## src/rtl/stage_nhead_seq_pkg.sv

```systemverilog
// Shared types and helpers for stage_nhead_seq.
// STAGE_SAT_EN selects clamping sat(); otherwise sat() wraps to the target width.
package stage_nhead_seq_pkg;

  typedef enum logic [2:0] {IDLE, ATTN, RES, MLP, DONE} stage_state_t;

  localparam int FRAC_DEF = 8;

  // Reduce a wide signed value to w bits; the caller truncates the result to w.
  function automatic logic signed [63:0] sat(input logic signed [63:0] v, input int w);
`ifdef STAGE_SAT_EN
    logic signed [63:0] hi, lo;
    hi = (64'sd1 <<< (w - 1)) - 64'sd1;
    lo = -hi - 64'sd1;
    if (v > hi) return hi;
    if (v < lo) return lo;
    return v;
`else
    return (v <<< (64 - w)) >>> (64 - w);
`endif
  endfunction

endpackage

```

## src/rtl/stage_nhead_seq_mac.sv

```systemverilog
// Shared multiply-shift unit: p = sat((a*b) >>> FRAC).
// Saturation behaviour follows STAGE_SAT_EN through the package sat().
module stage_mac_unit
  import stage_nhead_seq_pkg::*;
#(
  parameter int DATA_W = 16,
  parameter int FRAC   = FRAC_DEF
) (
  input  logic signed [DATA_W-1:0] a_i,
  input  logic signed [DATA_W-1:0] b_i,
  output logic signed [DATA_W-1:0] p_o
);

  logic signed [2*DATA_W-1:0] prod;

  assign prod = a_i * b_i;
  assign p_o  = DATA_W'(sat(64'(prod >>> FRAC), DATA_W));

endmodule

```

## src/rtl/stage_nhead_seq.sv

```systemverilog
// N-head attention + M-layer MLP stage with residuals, time-multiplexed on one MAC.
// Build option STAGE_SAT_EN: clamp every sat() instead of wrapping.
module stage_nhead_seq
  import stage_nhead_seq_pkg::*;
#(
  parameter int DATA_W   = 16,
  parameter int FRAC     = FRAC_DEF,
  parameter int NUM_HEAD = 4,
  parameter int NUM_MLP  = 2
) (
  input  logic                         clk,
  input  logic                         rst,
  input  logic                         i_valid,
  output logic                         i_ready,
  input  logic signed [DATA_W-1:0]     i_stage,
  input  logic [NUM_HEAD*DATA_W-1:0]   w_head,
  input  logic [NUM_MLP*DATA_W-1:0]    w_mlp,
  input  logic [NUM_MLP*DATA_W-1:0]    b_mlp,
  output logic                         o_valid,
  input  logic                         o_ready,
  output logic signed [DATA_W-1:0]     o_stage,
  output logic                         end_s
);

  localparam int ACC_W = DATA_W + $clog2(NUM_HEAD) + 1;
  localparam int CNT_W = $clog2(NUM_HEAD > NUM_MLP ? NUM_HEAD : NUM_MLP) + 1;

  stage_state_t state_q, state_d;
  logic [CNT_W-1:0] cnt_q, cnt_d;
  logic signed [ACC_W-1:0] acc_q, acc_d;
  logic signed [DATA_W-1:0] x_q, x_d, r1_q, r1_d, y_q, y_d, o_stage_q, o_stage_d;
  logic end_s_q, end_s_d;

  logic signed [DATA_W-1:0] mac_a, mac_b, mac_p, b_sel, acc_sat, res_sum, mlp_z, y_new;
  logic last_head, last_mlp;

  assign last_head = (cnt_q == CNT_W'(NUM_HEAD - 1));
  assign last_mlp  = (cnt_q == CNT_W'(NUM_MLP - 1));

  // Operand mux: heads use (x, w_head[h]); layers use (y, w_mlp[k]).
  always_comb begin
    mac_a = x_q;
    mac_b = w_head[int'(cnt_q)*DATA_W +: DATA_W];
    b_sel = '0;
    if (state_q == MLP) begin
      mac_a = y_q;
      mac_b = w_mlp[int'(cnt_q)*DATA_W +: DATA_W];
      b_sel = b_mlp[int'(cnt_q)*DATA_W +: DATA_W];
    end
  end

  stage_mac_unit #(.DATA_W(DATA_W), .FRAC(FRAC)) u_mac (
    .a_i (mac_a),
    .b_i (mac_b),
    .p_o (mac_p)
  );

  assign acc_sat = DATA_W'(sat(64'(acc_q), DATA_W));
  assign res_sum = DATA_W'(sat(64'(x_q) + 64'(acc_sat), DATA_W));
  assign mlp_z   = DATA_W'(sat(64'(mac_p) + 64'(b_sel), DATA_W));
  assign y_new   = mlp_z[DATA_W-1] ? '0 : mlp_z;

  always_ff @(posedge clk) begin
    if (rst) state_q <= IDLE;
    else     state_q <= state_d;
  end

  always_comb begin
    state_d = state_q;
    case (state_q)
      IDLE:    if (i_valid)   state_d = ATTN;
      ATTN:    if (last_head) state_d = RES;
      RES:                    state_d = MLP;
      MLP:     if (last_mlp)  state_d = DONE;
      DONE:    if (o_ready)   state_d = IDLE;
      default:                state_d = IDLE;
    endcase
  end

  always_comb begin
    i_ready = (state_q == IDLE);
    o_valid = (state_q == DONE);
    o_stage = o_stage_q;
    end_s   = end_s_q;
  end

  always_comb begin
    x_d       = x_q;
    acc_d     = acc_q;
    cnt_d     = cnt_q;
    r1_d      = r1_q;
    y_d       = y_q;
    o_stage_d = o_stage_q;
    end_s_d   = (state_d == DONE) && (state_q != DONE);
    case (state_q)
      IDLE: if (i_valid) begin
        x_d   = i_stage;
        acc_d = '0;
        cnt_d = '0;
      end
      ATTN: begin
        acc_d = acc_q + ACC_W'(mac_p);
        cnt_d = last_head ? '0 : cnt_q + 1'b1;
      end
      RES: begin
        r1_d = res_sum;
        y_d  = res_sum;
      end
      MLP: begin
        y_d   = y_new;
        cnt_d = last_mlp ? '0 : cnt_q + 1'b1;
        if (last_mlp) o_stage_d = DATA_W'(sat(64'(y_new) + 64'(r1_q), DATA_W));
      end
      default: ;
    endcase
  end

  always_ff @(posedge clk) begin
    if (rst) begin
      x_q       <= '0;
      acc_q     <= '0;
      cnt_q     <= '0;
      r1_q      <= '0;
      y_q       <= '0;
      o_stage_q <= '0;
      end_s_q   <= 1'b0;
    end else begin
      x_q       <= x_d;
      acc_q     <= acc_d;
      cnt_q     <= cnt_d;
      r1_q      <= r1_d;
      y_q       <= y_d;
      o_stage_q <= o_stage_d;
      end_s_q   <= end_s_d;
    end
  end

endmodule

```

## config.mk

```make
export PLATFORM = asap7
export DESIGN_NAME = stage_nhead_seq
export DESIGN_NICKNAME = d
export VERILOG_FILES = /design/src/rtl/stage_nhead_seq_pkg.sv /design/src/rtl/stage_nhead_seq_mac.sv /design/src/rtl/stage_nhead_seq.sv
export SDC_FILE = /design/constraint.sdc
export NUM_CORES = 1
export LEC_CHECK = 0
export ABC_AREA = 1
export BUFFER_PORTS_ARGS = -buffer_cell BUFx2_ASAP7_75t_R
export CAP_MARGIN = 20
export CORE_ASPECT_RATIO = 1.5
export CORE_UTILIZATION = 55
export CORNER = WC
export DETAILED_ROUTE_END_ITERATION = 10
export PLACE_DENSITY_LB_ADDON = 0.15
export SETUP_SLACK_MARGIN = 2.0
export SLEW_MARGIN = 20
export SYNTH_ARGS = -nofsm -noshare
export SYNTH_HDL_FRONTEND = slang
export SYNTH_HIERARCHICAL = 1
export SYNTH_MINIMUM_KEEP_SIZE = 0
export SYNTH_SLANG_ARGS = --single-unit
```

## constraint.sdc

```tcl
# times in ps, capacitances in fF
create_clock -name clk -period 4640 [get_ports clk]
set_input_delay 928 -clock clk [delete_from_list [all_inputs] [get_ports clk]]
set_output_delay 928 -clock clk [all_outputs]
set_load 0.5 [all_outputs]
```

==> out/qor.yml, run 1 <==
fp.coreArea_sq_um: 449
setup_viol: 0
postCtsHoldBufs: 0
critPathBufInv: 7
r2r_slack_ps: 2070
dpl.hpwl_mm: 4.98
detail_route.first_pass.iterations: 4
whs_path_depth: 2
netlist_area_sq_um: 249
synth_comb_area_leader: "simple AND/OR/NAND/NOR gates"
postCtsSetupBuffers: 0
area_growth_syn_to_layout_pct: 5.35
avgSynthCellArea_sq_um: 0.109
holdPathEnd: "o_stage[0]$_SDFFE_PP0P_"
synth_xor_area_share_pct: 11.0
setup_tns_ps: 0
clock.fmax_ghz: 0.349
ys_seq_elements: 87
clock_sinks: 87
crit_slowest_cell: "FAx1"
reg2reg_depth: 44
grt_pass1_wl_mm: 9.03
synth_compound_area_share_pct: 24.0
start_kind: "primary input"
status: "complete, no violations"
first_global_vias: 17675
drt_iter0_drc: 369
critical-path-top-delay-family: "simple AND/OR/NAND/NOR gates"
grt_usage_pct: 13.2
die_x_microns: 19.4
timing.rr.start: "state_q[1]$_SDFF_PP0_"
cts_tree: "built"
initial_core_util_pct: 55.4
overflow: 0
drcViolationCount: 0
drive_above_1_share_pct: 34.0
yosysSeqAreaShare_pct: 10.2
hold_class: "flop to flop"
synth_warnings: 33
async_flop_share_pct: 0
ys.flop_type: "DFFHQNx1"
endpoint_kind: "flop"
post_cts_resized: 0
crit_top_cell: "INVx1"
maxSlewViolCount: 0
diodes: 0
crit_arrival_ps: 2924
maxCapViolations: 0
yosysUniqueCellTypes: 41
fp-row-count: 96
vias: 17792
max_stage_delay_ps: 112
worstHoldStart: "o_stage[0]$_SDFFE_PP0P_"
cts_buffers: 9
path_class: "primary input to flop"
reg2reg_to: "o_stage[12]$_SDFFE_PP0P_"
synth_cells: 2287
antenna_left: 0
io_pins: 167
routed_wl_mm: 5.84
rsz0062_at_grt: "false"
synth-simple-area-share_pct: 28.4
insertion_delay_ps: 82
portBuffers: 166
h-tree-depth: 3
skew_ps: 6.59
critPathMaxFanout: 18
fin_nets: 2693
clk_pin_slew_ps: 30
period_needed_ps: 2866
crit_required_ps: 4698
die_area_sq_um: 544
report.final.hold_viol_count: 0
die_height_microns: 28.1
syn-num-nets: 2612
cts_root_buf: "BUFx8"
cts_buffer_depth: 2
timing.final.crit_share_pct: 61.8
worst_pin_slew_ps: 253
cp.depth: 41
wl_per_cell_microns: 2.28
synth_fa_ha_area_share_pct: 14.8
grt_max_degree: 41
vias_per_cell: 6.94
gp_congestion: 0.611
max_slew_margin_pct: 20.9
==> cell usage after synthesis, types with 3 or more instances <==
cell type | n | share of area (%)
XOR2x1 | 4 | 0.28
AO21x1 | 126 | 4.4
NAND2x1 | 196 | 6.9
OA211x2 | 6 | 0.28
AO32x1 | 7 | 0.33
NAND3x2 | 3 | 0.35
NOR3x1 | 18 | 1.2
NOR2x1 | 191 | 6.7
OA21x2 | 107 | 4.4
OR3x1 | 13 | 0.46
OAI22x1 | 3 | 0.18
AOI221x1 | 3 | 0.25
BUFx6f | 8 | 0.47
AOI211x1 | 3 | 0.21
OR2x2 | 3 | 0.11
AND2x2 | 279 | 9.8
AND3x1 | 11 | 0.39
NAND2x2 | 9 | 0.53
AO22x1 | 19 | 1.0
DFFHQNx1 | 87 | 10
AOI21x1 | 125 | 5.9
XNOR2x2 | 30 | 1.9
INVx1 | 442 | 7.8
OA221x2 | 16 | 1.5
NAND3x1 | 29 | 1.9
OA22x2 | 3 | 0.18
MAJx2 | 5 | 0.26
OAI21x1 | 110 | 5.2
XOR2x2 | 135 | 8.7
BUFx2 | 99 | 2.9
BUFx3 | 5 | 0.18
FAx1 | 177 | 15
==> per-layer routing <==
metal | track usage (%) | part of all wire, % | wire length [microns] | vias to the layer above
M1 | - | - | - | 6809
M2 | 24.6 | 31 | 1790 | 10074
M3 | 33.0 | 59 | 3470 | 737
M4 | 1.62 | 5.6 | 327 | 172
M5 | 3.60 | 4.3 | 253 | 0
M6 | 0 | 0 | 0 | 0
M7 | 0 | 0 | 0 | -
==> worst reg2reg max path: cells and delay by family, from the launching register on <==
kind,cells,stage delay (ps)
flops,1,127
buf+inv,10,626
simple gates,17,742
compound gates,8,342
xor+xnor,4,271
fa+ha+maj,5,440
==> stage by stage <==
stage / setup WS, ps / area, sq um / util [%] / instances / hold WS (ps)
2_1_floorplan: 1976 / 249 / - / 2287 / 95.1
3_3_place_gp: 1722 / 259 / 57.5 / 2544 / 96.6
3_5_place_dp: 1691 / 259 / 57.6 / 2545 / 96.5
4_1_cts: 1782 / 262 / 58.2 / 2561 / 97.0
5_1_grt: 1686 / 262 / 58.4 / 2565 / 101
6_report: 1774 / 262 / 58.4 / 2565 / 96.9
==> worst max-delay path by stage <==
stage                     startpoint                        to  slack [ps]
after detailed placement   w_head[2]  o_stage[12]$_SDFFE_PP0P_        1691
after global placement     w_head[2]  o_stage[12]$_SDFFE_PP0P_        1722
after global routing       w_head[2]  o_stage[12]$_SDFFE_PP0P_        1686
final                      w_head[2]  o_stage[12]$_SDFFE_PP0P_        1774
after CTS                  w_head[2]  o_stage[12]$_SDFFE_PP0P_        1782
after floorplan            w_head[2]   o_stage[9]$_SDFFE_PP0P_        1976
==> cell families (layout without fill, tap and decap cells) <==
family,count (synthesis),after routing
compound gates,532,532
xor+xnor,171,171
fa+ha+maj,182,182
buf+inv,560,646
flops,87,87
simple gates,755,755
==> final cells by class <==
class	count	area [sq um]
fillers	2545	187
repair buffers	185	14.0
well taps	192	5.60
multi-input cells	1640	195
clock inverters	5	0.962
flip-flops and latches	87	25.4
clock buffers	11	2.13
inverters	445	19.6
==> sequential cells by signal (all words and copies together), names as in the netlist <==
| name | flops |
|---|---|
| acc_q | 16 |
| o_stage | 16 |
| r1_q | 16 |
| x_q | 16 |
| y_q | 16 |
| cnt_q | 3 |
| state_q | 3 |
| end_s | 1 |
==> layout by cell type, fill, tap and decap left out, drive strengths merged <==
cell     synthesis  final
AND2           281    281
AND3            11     11
AO21           126    126
AO22            19     19
AO221            2      2
AO32             7      7
AOI21          125    125
AOI211           3      3
AOI22            2      2
AOI221           3      3
BUF            115    196
CKINVDC          0      2
DFFHQN          87     87
FA             177    177
INV            445    448
MAJ              5      5
NAND2          205    205
NAND3           32     32
NOR2           192    192
NOR3            18     18
OA21           107    107
OA211            6      6
OA22             3      3
OA221           16     16
OAI21          110    110
OAI22            3      3
OR2              3      3
OR3             13     13
XNOR2           32     32
XOR2           139    139
Power of run 1 is left out: the tool's default activity adds up to more than one toggle a clock period on the data nets, which glitch-free logic cannot reach.
==> run 2: changes to the inputs <==
--- a/config.mk
+++ b/config.mk
@@ -5,7 +5,7 @@
 export SDC_FILE = /design/constraint.sdc
 export NUM_CORES = 1
 export LEC_CHECK = 0
-export ABC_AREA = 1
+export ABC_AREA = 0
 export BUFFER_PORTS_ARGS = -buffer_cell BUFx2_ASAP7_75t_R
 export CAP_MARGIN = 20
 export CORE_ASPECT_RATIO = 1.5
==> constraint.sdc (replaced) <==
# times in ps, capacitances in fF
create_clock -name clk -period 2340 [get_ports clk]
set_input_delay 468 -clock clk [delete_from_list [all_inputs] [get_ports clk]]
set_output_delay 468 -clock clk [all_outputs]
set_load 0.5 [all_outputs]
==> out/qor.yml, run 2 <==
status: "complete, no violations"  # unchanged
area_growth_syn_to_layout_pct: 6.06  # was 5.35%
maxSlewViolCount: 0  # unchanged
ys_seq_elements: 87  # unchanged
clock_sinks: 87  # unchanged
gp_congestion: 0.657  # was 0.611
path_class: "primary input to flop"  # unchanged
final_common_cell: "INVx1"  # unchanged
synth_warnings: 33  # unchanged
netlist_area_sq_um: 256  # was 249 sq um
routed_wl_mm: 6.44  # was 5.84 mm
drt_iter0_drc: 378  # was 369
worst_pin_slew_ps: 249  # was 253 ps
layoutNonFillerInstCount: 2597  # was 2565
grt_max_degree: 53  # was 41
die_x_microns: 19.6  # was 19.4 microns
place_inst: 2544  # was 2545
antenna_left: 0  # unchanged
r2r_slack_ps: 144  # was 2070 ps
ys_top_cells_by_count: "INVx1 (346), AND2x2 (305), BUFx2 (193)"  # was INVx1 (442), AND2x2 (279), NAND2x1 (196)
die_area_sq_um: 557  # was 544 sq um
yosysUniqueCellTypes: 51  # was 41
timing.final.crit_share_pct: 97.8
cts_root_buf: "BUFx8"  # unchanged
fp-row-count: 97  # was 96
wl_per_cell_microns: 2.48  # was 2.28 microns
insertion_delay_ps: 83  # was 82 ps
crit_slowest_cell: "FAx1"  # unchanged
portBuffers: 166  # unchanged
cts_buffer_depth: 2  # unchanged
syn-num-nets: 2624  # was 2612
grt_use_m3_pct: 33.5  # was 33.0%
start_kind: "primary input"  # unchanged
dpl.hpwl_mm: 5.46  # was 4.98 mm
synth.area.top_cells: "FAx1 (14%), AND2x2 (10%), DFFHQNx1 (9.9%)"  # was FAx1 (15%), DFFHQNx1 (10%), AND2x2 (9.8%)
synth_top_area_share_pct: 14.1  # was 14.5%
critPathMaxFanout: 16  # was 18
fp.coreArea_sq_um: 460  # was 449 sq um
fin_nets: 2723  # was 2693
drcViolationCount: 0  # unchanged
yosysTopAreaCell: "FAx1"  # unchanged
drive_above_1_share_pct: 48.0  # was 34.0%
grt_usage_pct: 13.7  # was 13.2%
cts_tree: "built"  # unchanged
max_slew_margin_pct: 22.1  # was 20.9%
vias_per_cell: 7.46  # was 6.94
yosysSeqAreaShare_pct: 9.91  # was 10.2%
hold_class: "flop to flop"  # unchanged
use_m4_pct: 1.42  # was 1.62%
postCtsHoldBufs: 0  # unchanged
endpoint_kind: "flop"  # unchanged
top_usage_layer: "M3"  # unchanged
grt_pass1_wl_mm: 9.57  # was 9.03 mm
diodes: 0  # unchanged
io_pins: 167  # unchanged
avgSynthCellArea_sq_um: 0.111  # was 0.109 sq um
synth_cells: 2299  # was 2287
overflow: 0  # unchanged
mostFrequentLayoutCells: "INVx1 (344), AND2x2 (302), BUFx2 (280)"  # was INVx1 (439), AND2x2 (279), NAND2x1 (196)
period_needed_ps: 2288
vias: 19384  # was 17792
clk_pin_slew_ps: 30  # about the same
first_global_vias: 18413  # was 17675
skew_ps: 6.77  # was 6.59 ps
crit_required_ps: 2416  # was 4698 ps
report.final.hold_viol_count: 0  # unchanged
yosysMostFrequentCell: "INVx1"  # unchanged
maxCapViolations: 0  # unchanged
cts_buffers: 9  # unchanged
setup_viol: 0  # unchanged
h-tree-depth: 3  # unchanged
initial_core_util_pct: 55.7  # was 55.4%
max_stage_delay_ps: 83  # was 112 ps
timing.hold.ws_ps: 86.6  # was 96.9 ps
ys.flop_type: "DFFHQNx1"  # unchanged
die_height_microns: 28.4  # was 28.1 microns
use_m2_pct: 25.0  # was 24.6%
crit_arrival_ps: 2364  # was 2924 ps
async_flop_share_pct: 0  # unchanged
clock.fmax_ghz: 0.437
detail_route.first_pass.iterations: 4  # unchanged
crit_top_cell: "OA211x2"  # was INVx1
run 2: cell types whose count changed after synthesis, moves of 81 or more:
cell,previous run,this run
INVx1,442,346
OAI21x1,110,15
XNOR2x2,30,139
NOR2x1,191,64
BUFx2,99,193
OA211x2,6,87
run 2: worst paths after layout:
| check | from | endpoint | cells after the start |
|---|---|---|---|
| setup / recovery | w_head[1] | o_stage[14]$_SDFFE_PP0P_ | 38 |
| hold / removal | y_q[6]$_SDFFE_PP0P_ | y_q[6]$_SDFFE_PP0P_ | 1 |
| setup reg to reg | state_q[2]$_SDFF_PP0_ | o_stage[14]$_SDFFE_PP0P_ | 36 |
| hold reg to reg | y_q[6]$_SDFFE_PP0P_ | y_q[6]$_SDFFE_PP0P_ | 1 |
run 2: metrics by stage:
step	cell area [sq um]	util (%)	worst slack [ps]	setup TNS, ps
3_5_place_dp	265	57.7	-53.9	-391
3_3_place_gp	265	57.7	-35.6	-179
6_report	271	59.0	52.1	0
4_1_cts	268	58.3	20.6	0
5_1_grt	271	59.0	-1.75	-1.75
2_1_floorplan	257	-	-37.0	-110
run 2: routing by layer:
layer  share of wire [%]  wire (microns)  vias up
M1                     -               -     7172
M2                    30            1940    10937
M3                    58            3710     1014
M4                   5.5             354      237
M5                   5.9             378       10
M6                 0.062               4       14
M7                  0.78              50        -
run 2: cells by family (layout without fill, tap and decap cells):
kind of cell	after synthesis	count (layout)	share of synthesized area, %
XOR/XNOR	206	206	13.0
AND/OR/NAND/NOR	732	732	25.9
flip-flops	87	87	9.91
AO/OA/AOI/OAI	460	460	20.8
buffers and inverters	561	665	12.4
adder cells (fa/ha/maj)	253	253	18.0
run 2: critical path, delay by kind of cell:
| family | cells | cell delay [ps] |
|---|---|---|
| buffers and inverters | 4 | 174 |
| xor gates and xnor gates | 6 | 341 |
| AOI/OAI and AO/OA | 16 | 761 |
| and+or+nand+nor | 9 | 423 |
| adders and majority gates | 3 | 183 |
run 2: timing repair:
action	in CTS	in global routing
setup endpoints to repair	0	10
setup buffers	0	34
gates resized for setup	0	5
run 2: final cells by class:
class                   instances  area (sq um)
multi-input cells            1651           199
fillers                      2565           188
flip-flops and latches         87          25.4
repair buffers                301          22.7
inverters                     348          15.3
well taps                     194          5.66
clock buffers                  11          2.22
clock inverters                 5         0.948
Power of run 2 is left out for the same reason.
